==> src/rtl/ttc_symbol_generator.sv <==
// ttc_symbol_generator
//   Turns rising edges on the four TTC command inputs into fixed-length
//   serial code symbols on encode_ttc. Commands are arbitrated by priority
//   (MR > BCR > ECR > TRIG). Triggers are held in a counted backlog. The
//   block also keeps the bunch-crossing counter and the event ID.
//
// Ports
//   clk_40        40 MHz clock
//   rst_40        asynchronous active-high reset
//   trigger       level input, rising edge requests a trigger symbol
//   bc_reset      level input, rising edge requests a BCR symbol
//   event_reset   level input, rising edge requests an ECR symbol
//   master_reset  level input, rising edge requests an MR symbol
//   encode_ttc    serial symbol slice, MSB slice first, 0 when idle
//   fpga_bcr      one-cycle pulse while the bunch-crossing counter is at BC_MAX
//   busy          symbol in flight or any request pending
//   trig_pending  number of queued triggers
//   trig_overflow sticky flag, a trigger was dropped on a full queue
//   evt_id        triggers sent since the last ECR/MR
module ttc_symbol_generator #(
  parameter int unsigned          ENC_W      = 2,
  parameter int unsigned          CODE_W     = 8,
  parameter logic [CODE_W-1:0]    CODE_TRIG  = 8'h81,
  parameter logic [CODE_W-1:0]    CODE_BCR   = 8'h99,
  parameter logic [CODE_W-1:0]    CODE_ECR   = 8'hA5,
  parameter logic [CODE_W-1:0]    CODE_MR    = 8'hE7,
  parameter int unsigned          BC_MAX     = 3563,
  parameter int unsigned          TRIG_DEPTH = 8,
  parameter int unsigned          EVT_W      = 12,
  parameter int unsigned          AUTO_BCR   = 0,
  parameter int unsigned          GAP        = 0
) (
  input  logic                              clk_40,
  input  logic                              rst_40,
  input  logic                              trigger,
  input  logic                              bc_reset,
  input  logic                              event_reset,
  input  logic                              master_reset,
  output logic [ENC_W-1:0]                  encode_ttc,
  output logic                              fpga_bcr,
  output logic                              busy,
  output logic [$clog2(TRIG_DEPTH+1)-1:0]   trig_pending,
  output logic                              trig_overflow,
  output logic [EVT_W-1:0]                  evt_id
);

  localparam int unsigned SLICES   = CODE_W / ENC_W;
  localparam int unsigned CNT_W    = (SLICES > 1) ? $clog2(SLICES) : 1;
  localparam int unsigned TP_W     = $clog2(TRIG_DEPTH + 1);
  localparam int unsigned BC_W     = $clog2(BC_MAX + 1);
  localparam int unsigned GAP_W    = (GAP > 1) ? $clog2(GAP) : 1;
  localparam int unsigned GAP_LAST = (GAP > 0) ? GAP - 1 : 0;

  typedef enum logic [1:0] {S_IDLE, S_SEND, S_GAP} state_t;

  state_t             state_q, state_d;
  logic [CODE_W-1:0]  shreg_q;
  logic [CNT_W-1:0]   slice_q;
  logic [GAP_W-1:0]   gap_q;
  logic [BC_W-1:0]    bc_q;
  logic               trig_d, bcr_d, ecr_d, mr_d;
  logic               mr_req, bcr_req, ecr_req;

  logic               trig_rise, bcr_rise, ecr_rise, mr_rise;
  logic               any_req, start;
  logic               start_mr, start_bcr, start_ecr, start_trig;
  logic [CODE_W-1:0]  code_sel;
  logic               tp_full, trig_acc, bc_wrap;

  assign trig_rise = trigger      & ~trig_d;
  assign bcr_rise  = bc_reset     & ~bcr_d;
  assign ecr_rise  = event_reset  & ~ecr_d;
  assign mr_rise   = master_reset & ~mr_d;

  assign any_req = mr_req | bcr_req | ecr_req | (trig_pending != '0);
  assign bc_wrap = (bc_q == BC_W'(BC_MAX));

  always_comb begin
    state_d    = state_q;
    start      = 1'b0;
    start_mr   = 1'b0;
    start_bcr  = 1'b0;
    start_ecr  = 1'b0;
    start_trig = 1'b0;
    code_sel   = CODE_TRIG;
    case (state_q)
      S_IDLE: start = any_req;
      S_SEND: begin
        if (slice_q == CNT_W'(SLICES - 1)) begin
          if (GAP > 0)      state_d = S_GAP;
          else if (any_req) start   = 1'b1;
          else              state_d = S_IDLE;
        end
      end
      // The final gap cycle loads a waiting symbol itself, so exactly GAP
      // zero cycles separate back-to-back symbols.
      S_GAP: begin
        if (gap_q == GAP_W'(GAP_LAST)) begin
          if (any_req) start   = 1'b1;
          else         state_d = S_IDLE;
        end
      end
      default: state_d = S_IDLE;
    endcase
    if (start) begin
      state_d = S_SEND;
      if (mr_req) begin
        start_mr = 1'b1;
        code_sel = CODE_MR;
      end else if (bcr_req) begin
        start_bcr = 1'b1;
        code_sel  = CODE_BCR;
      end else if (ecr_req) begin
        start_ecr = 1'b1;
        code_sel  = CODE_ECR;
      end else begin
        start_trig = 1'b1;
        code_sel   = CODE_TRIG;
      end
    end
  end

  // A rise arriving while the queue is full is still accepted when a
  // trigger symbol starts in the same cycle.
  assign tp_full  = (trig_pending == TP_W'(TRIG_DEPTH));
  assign trig_acc = trig_rise & (~tp_full | start_trig);

  always_ff @(posedge clk_40 or posedge rst_40) begin
    if (rst_40) begin
      trig_d <= 1'b0;
      bcr_d  <= 1'b0;
      ecr_d  <= 1'b0;
      mr_d   <= 1'b0;
    end else begin
      trig_d <= trigger;
      bcr_d  <= bc_reset;
      ecr_d  <= event_reset;
      mr_d   <= master_reset;
    end
  end

  always_ff @(posedge clk_40 or posedge rst_40) begin
    if (rst_40) begin
      state_q <= S_IDLE;
      shreg_q <= '0;
      slice_q <= '0;
      gap_q   <= '0;
    end else begin
      state_q <= state_d;
      if (start) begin
        shreg_q <= code_sel;
        slice_q <= '0;
      end else if (state_q == S_SEND) begin
        shreg_q <= shreg_q << ENC_W;
        slice_q <= slice_q + CNT_W'(1);
      end
      if (state_q == S_GAP) gap_q <= gap_q + GAP_W'(1);
      else                  gap_q <= '0;
    end
  end

  always_ff @(posedge clk_40 or posedge rst_40) begin
    if (rst_40) begin
      mr_req        <= 1'b0;
      bcr_req       <= 1'b0;
      ecr_req       <= 1'b0;
      trig_pending  <= '0;
      trig_overflow <= 1'b0;
      evt_id        <= '0;
      bc_q          <= '0;
    end else begin
      mr_req  <= (mr_req  & ~start_mr)  | mr_rise;
      bcr_req <= (bcr_req & ~start_bcr) | bcr_rise | ((AUTO_BCR != 0) & bc_wrap);
      ecr_req <= (ecr_req & ~start_ecr) | ecr_rise;

      if (trig_acc & ~start_trig)      trig_pending <= trig_pending + TP_W'(1);
      else if (~trig_acc & start_trig) trig_pending <= trig_pending - TP_W'(1);

      // A drop in the same cycle as an MR start leaves the flag set.
      if (trig_rise & ~trig_acc) trig_overflow <= 1'b1;
      else if (start_mr)         trig_overflow <= 1'b0;

      if (start_mr | start_ecr) evt_id <= '0;
      else if (start_trig)      evt_id <= evt_id + EVT_W'(1);

      if (start_mr | start_bcr | bc_wrap) bc_q <= '0;
      else                                bc_q <= bc_q + BC_W'(1);
    end
  end

  assign fpga_bcr   = bc_wrap;
  assign encode_ttc = (state_q == S_SEND) ? shreg_q[CODE_W-1 -: ENC_W] : '0;
  assign busy       = (state_q != S_IDLE) | any_req;

endmodule

==> config.mk <==
export PLATFORM = asap7
export DESIGN_NAME = ttc_symbol_generator
export DESIGN_NICKNAME = d
export VERILOG_FILES = /design/src/rtl/ttc_symbol_generator.sv
export SDC_FILE = /design/constraint.sdc
export NUM_CORES = 1
export LEC_CHECK = 0
export BUFFER_PORTS_ARGS = -buffer_cell BUFx2_ASAP7_75t_R
export CORE_MARGIN = 1.5
export CORE_UTILIZATION = 52
export CORNER = TC
export CTS_CLUSTER_SIZE = 20
export DETAILED_ROUTE_END_ITERATION = 10
export PLACE_DENSITY = 0.83
export SLEW_MARGIN = 20
export SYNTH_ARGS = -nofsm -noshare
export SYNTH_HDL_FRONTEND = slang
export SYNTH_SLANG_ARGS = --single-unit
==> constraint.sdc <==
# times in ps, capacitances in fF
create_clock -name clk_40 -period 700 [get_ports clk_40]
set_input_delay 105 -clock clk_40 [delete_from_list [all_inputs] [get_ports clk_40]]
set_output_delay 105 -clock clk_40 [all_outputs]
set_load 0.5 [all_outputs]
==> summary.md, run 1 <==
| Metric | Value |
|---|---|
| Critical register-to-register path startpoint | state_q[0] |
| Setup violations, final | 0 |
| Core Area | 63.0 µm² |
| Post-Synthesis Cells | 216 |
| Antenna Diode Count | 0 |
| Final Critical Period | 430 ps |
| First-pass GRT wire length | 947 µm |
| Drt pass-1 iters | 3 |
| Worst-case reg-to-reg path depth | 8 |
| Unrepaired setup endpoints after global routing | no |
| Syn Area/Cell | 0.157 µm² |
| Design area | 39.5 µm² |
| Slew margin rel. | roughly 31% |
| Worst VDD drop | just under 0.0009 V |
| Gr usage total | 5.85% |
| Final Hold Violating Endpoints | 0 |
| Row Count | 29 |
| Count leader, synth | DFFASRHQNx1 |
| Reg2reg setup slack | between 200 and 300 ps |
| Largest net degree at the start of global routing | 48 |
| YS warnings | 1 |
| Die footprint | 123 µm² |
| Num CTS Buffers | 5 |
| Crit path kind | flop to primary output |
| Total Wirelength | between 500 and 600 µm |
| Worst R2R End | trig_pending[2] |
| PD cells | about 4000 nW/µm² |
| Critical path required time | 595 ps |
| Run status | finished, final reports clean |
| DR vias/cell | 6.30 |
| Share of layout cells above drive strength 1 | a little under a quarter |
| Post-route core utilization | a little over three fifths |
| Clock Skew | 6.06 ps |
| Starting density of the core | between 50% and 60% |
| Worst Setup End Kind | primary output |
| Boundary pin count | 27 |
| Yosys top cell area share | 52.6% |
| Synth cell types | 33 |
| DR iter-0 viols | 74 |
| CP Launch Type | flop |
| Yosys reg bits | 47 |
| Remaining Overflow, GRT | 0 |
| Worst-Skew Late Latency | 56 ps |
| Final setup margin | 270 ps |
| Max cap viols | 0 |
| Layout area overhead | 16.7% |
| Count of pins over their slew limit | 0 |
| Dpl cell area | about 40 µm² |
| DRC viols | 0 |
| WHS Path Cells | 1 |
| CTS tree | done |
| Resize count post-CTS | 0 |
| Leak | 0.0269 µW |
| CTS clk-pin slew, worst paths | 40 ps |
| Antenna-violating nets left | 0 |
| Htree depth | 2 |
| Port bufs | 26 |
| Vias after detailed routing | 2185 |
| Deepest clock path buffer count | 2 |
| Arrival @ worst endpoint | 325 ps |
| Clock root buffer | BUFx2 |
| Worst min-delay path class | primary input to flop |
| Commonest cells post-synth | DFFASRHQNx1, INVx1, NAND2x1, AND3x1, OR3x1 |
| Vias in the first global route | 2074 |
| Clock sink count | 47 |
| Cts hold-fix bufs | 0 |
| Top_reg_cell synth | DFFASRHQNx1 |
| DIE HEIGHT | 11.1 µm |
| Ys async rst share | 100% |
| Max Clk Rate | 2330 MHz |
| Leading area contributor after synthesis | DFFASRHQNx1 |
| Fin Setup TNS | 0 ps |
| Worst-path fanout max | 6 |
| Post-CTS Setup Bufs | 0 |
| Routed len/inst | ~1.6 µm |
| Top cells by area, synth | DFFASRHQNx1, NAND2x1, AND3x1, XNOR2x2, INVx1 |
| Period utilisation layout | 61.4% |
| Worst hold path startpoint | event_reset |
| Post-Place Worst Slack | 297 ps |
| Share of the yosys chip area belonging to registers | 52.6% |
| Gpl congestion | 0.526 |
| Final HPWL DP | about 430 µm |
| Worst-Margin Slew | 220 ps |
| Mapped Area | 33.9 µm² |
| Hold EP | ecr_d |
| Die Width | 11.1 µm |
| Final layout net count | 296 |
layout by cell type (no fill, tap or decap), types with 4 or more instances in the layout:
cell type	instances
TIEHIx1	47
INVx1	28
NAND2x1	18
BUFx2	32
AND3x1	17
OR2x2	5
OR5x1	5
AND4x1	4
XNOR2x2	8
DFFASRHQNx1	47
NOR2x1	4
OAI21x1	10
AND2x2	8
OR3x1	13
AO21x1	12
OA21x2	5
flip-flops by register name, indices dropped and copies added (netlist names):
signal / count
bc_q: 12
evt_id: 12
shreg_q: 8
trig_pending: 4
slice_q: 2
bcr_d: 1
bcr_req: 1
ecr_d: 1
ecr_req: 1
mr_d: 1
mr_req: 1
state_q: 1
trig_d: 1
trig_overflow: 1
area by class of cell:
| cell class | instances | area, µm² |
|---|---|---|
| multi-input combinational | 132 | 14.2 |
| clock inverter | 1 | 0.0729 |
| sequential | 47 | 17.8 |
| timing repair buffer | 26 | 1.90 |
| clock buffer | 6 | 0.437 |
| inverter | 30 | 1.34 |
| fill | 327 | 23.5 |
| tap | 58 | 1.69 |
| tie | 47 | 2.06 |
metal layers:
| layer | up-vias | wire length, µm | global-route usage [%] |
|---|---|---|---|
| M1 | 828 | - | - |
| M2 | 1239 | 201 | 12.5 |
| M3 | 102 | 289 | 12.1 |
| M4 | 16 | 52 | 2.02 |
| M5 | 0 | 14 | 1.89 |
| M6 | 0 | 0 | 0 |
| M7 | - | 0 | 0 |
per-stage QoR:
step / total power (µW) / cells / hold WS (ps)
5_1_grt: 165 / 347 / 38.8
2_1_floorplan: 118 / 262 / 55.2
3_5_place_dp: 128 / 340 / 58.0
4_1_cts: 160 / 347 / 42.7
3_3_place_gp: 127 / 340 / 57.4
6_report: 159 / 347 / 43.3
report_power, final:
group / switching [µW] / internal (µW)
logic: 19.9 / 21.0
clock network: 23.8 / 9.32
registers: 12.4 / 72.1
worst max-delay path by stage:
| stage | startpoint | endpoint | slack (ps) | cells past startpoint |
|---|---|---|---|---|
| floorplan | slice_q[0] | trig_pending[2] | 348 | 10 |
| global route | trig_pending[0] | busy | 261 | 5 |
| CTS | trig_pending[2] | busy | 272 | 5 |
| global placement | state_q[0] | trig_pending[2] | 305 | 8 |
| detailed placement | state_q[0] | trig_pending[2] | 297 | 8 |
| finish | bc_q[0] | fpga_bcr | 270 | 5 |
worst max-delay path: stages (launching register included):
cell	delay, ps
DFFASRHQNx1	89
OR3x1	42
OR5x1	48
OR5x1	58
INVx1	13
BUFx2	18
cells by family (layout without fill, tap and decap cells):
family,after synthesis,count (layout),share of synthesized area (%)
DFF,47,47,52.6
buffers and inverters,36,63,5.34
xor gates and xnor gates,10,10,4.74
and+or+nand+nor,79,79,21.6
AOI/OAI and AO/OA,42,42,15.0
adders and majority gates,1,1,0.603
other,1,47,0.129
(Power assumes the default switching activity.)
==> run 2, diff against run 1 <==
==> constraint.sdc (replaced) <==
# times in ps, capacitances in fF
create_clock -name clk_40 -period 445 [get_ports clk_40]
set_input_delay 66.75 -clock clk_40 [delete_from_list [all_inputs] [get_ports clk_40]]
set_output_delay 66.75 -clock clk_40 [all_outputs]
set_load 0.5 [all_outputs]
==> run 2 against run 1 <==
Net effect:
- largest cell class unchanged
- critical path depth unchanged
- clock skew down 0.21 ps
- clock-buffer cell count up 1
- register-to-register slack worse by 210 ps
- critical endpoint unchanged
==> summary.md, run 2 (synthesis gave the netlist of run 1 again) <==
| Metric | Value |
|---|---|
| Fin Setup TNS | 0 ps |
| Max cap viols | 0 |
| Gr usage total | 5.62% |
| First-pass GRT wire length | 908 µm |
| CTS tree | done |
| DRC viols | 0 |
| Final Hold Violating Endpoints | 0 |
| Busiest layer in global routing | M2 |
| Boundary pin count | 27 |
| DR iter-0 viols | 76 |
| WL M4 | ~50 µm |
| Htree depth | 2 |
| Combinational Power Share | 24.3% |
| Final HPWL DP | 415 µm |
| Most frequent cells in the layout | DFFASRHQNx1, TIEHIx1, BUFx2 |
| DIE HEIGHT | 11.1 µm |
| Final Critical Period | 390 ps |
| Period utilisation layout | 87.6% |
| Grt M2 use | 12.4% |
| Worst VDD drop | 0.00159 V |
| Deepest clock path buffer count | 2 |
| Leak | 0.0275 µW |
| Hold Slack | 6.45 ps |
| Antenna-violating nets left | 0 |
| Slew margin rel. | 37.7% |
| Largest net degree at the start of global routing | 48 |
| Worst-Margin Slew | 199 ps |
| Worst min-delay path class | primary input to flop |
| Antenna Diode Count | 0 |
| Final layout net count | just under 300 |
| Setup violations, final | 0 |
| Worst-path fanout max | 6 |
| Total power draw | 263 µW |
| Leading registers by flop count | bc_q (12), evt_id (12), shreg_q (8) |
| Routed len/inst | 1.59 µm |
| Worst Setup End Kind | primary output |
| Die footprint | 123 µm² |
| DR vias/cell | between 6 and 7 |
| Num CTS Buffers | 5 |
| Post-Place Worst Slack | ~86 ps |
| Starting density of the core | 53.8% |
| Total Wirelength | about 550 µm |
| GR Util M3 | 11.4% |
| Post-CTS Setup Bufs | 0 |
| Crit path kind | flop to primary output |
| Clock sink count | 47 |
| Vias in the first global route | 1997 |
| Resize count post-CTS | 0 |
| Share of layout cells above drive strength 1 | 23.8% |
| CTS clk-pin slew, worst paths | 41 ps |
| Vias after detailed routing | 2195 |
| Clock Skew | roughly 5.9 ps |
| Count of pins over their slew limit | 0 |
| Run status | finished, final reports clean |
| CP Launch Type | flop |
| PD cells | 6610 nW/µm² |
| Unrepaired setup endpoints after global routing | no |
| Drt pass-1 iters | 3 |
| Layout area overhead | 17.6% |
| Core Area | 63.0 µm² |
| Die Width | between 10 and 15 µm |
| Arrival @ worst endpoint | approximately 320 ps |
| Port bufs | 26 |
| Clock root buffer | BUFx2 |
| Sw Pwr | 88.4 µW |
| Share of power burned in registers | 50.5% |
| Row Count | 29 |
| M3 wire len | roughly 270 µm |
| P_int | 175 µW |
| Post-route core utilization | 63.2% |
| Final setup margin | 55.2 ps |
| Routed M2 length | 220 µm |
| Fill cell count | 352 |
| Clock Power Share | 25.2% |
| Cts hold-fix bufs | 0 |
| Max Clk Rate | 2570 MHz |
| Switching fraction of total power | 33.6% |
| Gpl congestion | around 0.53 |
| Remaining Overflow, GRT | 0 |
| Worst-Skew Late Latency | roughly 56 ps |
| GRT M4 Usage | 1.99% |
| Critical path required time | 378 ps |
run 2: cell count changes in the layout (fill, tap and decap cells not counted):
cell | previous run | this run
BUFx10 | 0 | 1
INVx3 | 1 | 0
BUFx8 | 0 | 1
BUFx2 | 32 | 31
BUFx3 | 0 | 1
run 2: cell type report:
type | count | area, µm² | share of cell area (%)
clock buffers | 7 | 0.744 | 1.87
repair buffers | 27 | 1.98 | 4.98
tie cells | 47 | 2.06 | 5.16
flip-flops and latches | 47 | 17.8 | 44.7
inverters | 30 | 1.34 | 3.37
well taps | 58 | 1.69 | 4.25
multi-input cells | 132 | 14.2 | 35.7
run 2: power groups by stage:
stage          clock (µW)  combinational, µW  sequential [µW]
3_5_place_dp            0               64.4              136
5_1_grt              70.4               68.0              135
4_1_cts              67.1               64.6              133
3_3_place_gp            0               63.8              136
2_1_floorplan           0               52.5              132
6_report             66.2               64.1              133
run 2: per-layer routing:
| layer | vias to the layer above | share of wire (%) |
|---|---|---|
| M7 | - | 0 |
| M6 | 0 | 0 |
| M5 | 0 | 1.8 |
| M4 | 15 | 9.1 |
| M3 | 117 | 49 |
| M2 | 1233 | 40 |
| M1 | 830 | - |
run 2: worst paths after layout:
path | slack (ps) | endpoint | startpoint | cells past startpoint
hold / removal | 6 | bcr_d | bc_reset | 1
hold reg to reg | 55 | shreg_q[5] | shreg_q[5] | 1
setup reg to reg | 74 | trig_pending[2] | slice_q[0] | 8
min in group asynchronous | 53 | evt_id[11] | rst_40 | 2
setup / recovery | 55 | fpga_bcr | bc_q[0] | 5
max in group asynchronous | 351 | trig_d | rst_40 | 2
run 2: critical path, stage by stage (launching register included):
cell and delay (ps):
DFFASRHQNx1 88, OR3x1 42, OR5x1 47, OR5x1 58, INVx1 13, BUFx2 18
run 2: metrics by stage:
step,std cells,cell area (µm²)
floorplan,262,35.9
global placement,341,39.1
detailed placement,341,39.1
CTS,348,39.8
global route,348,39.8
finish,348,39.8
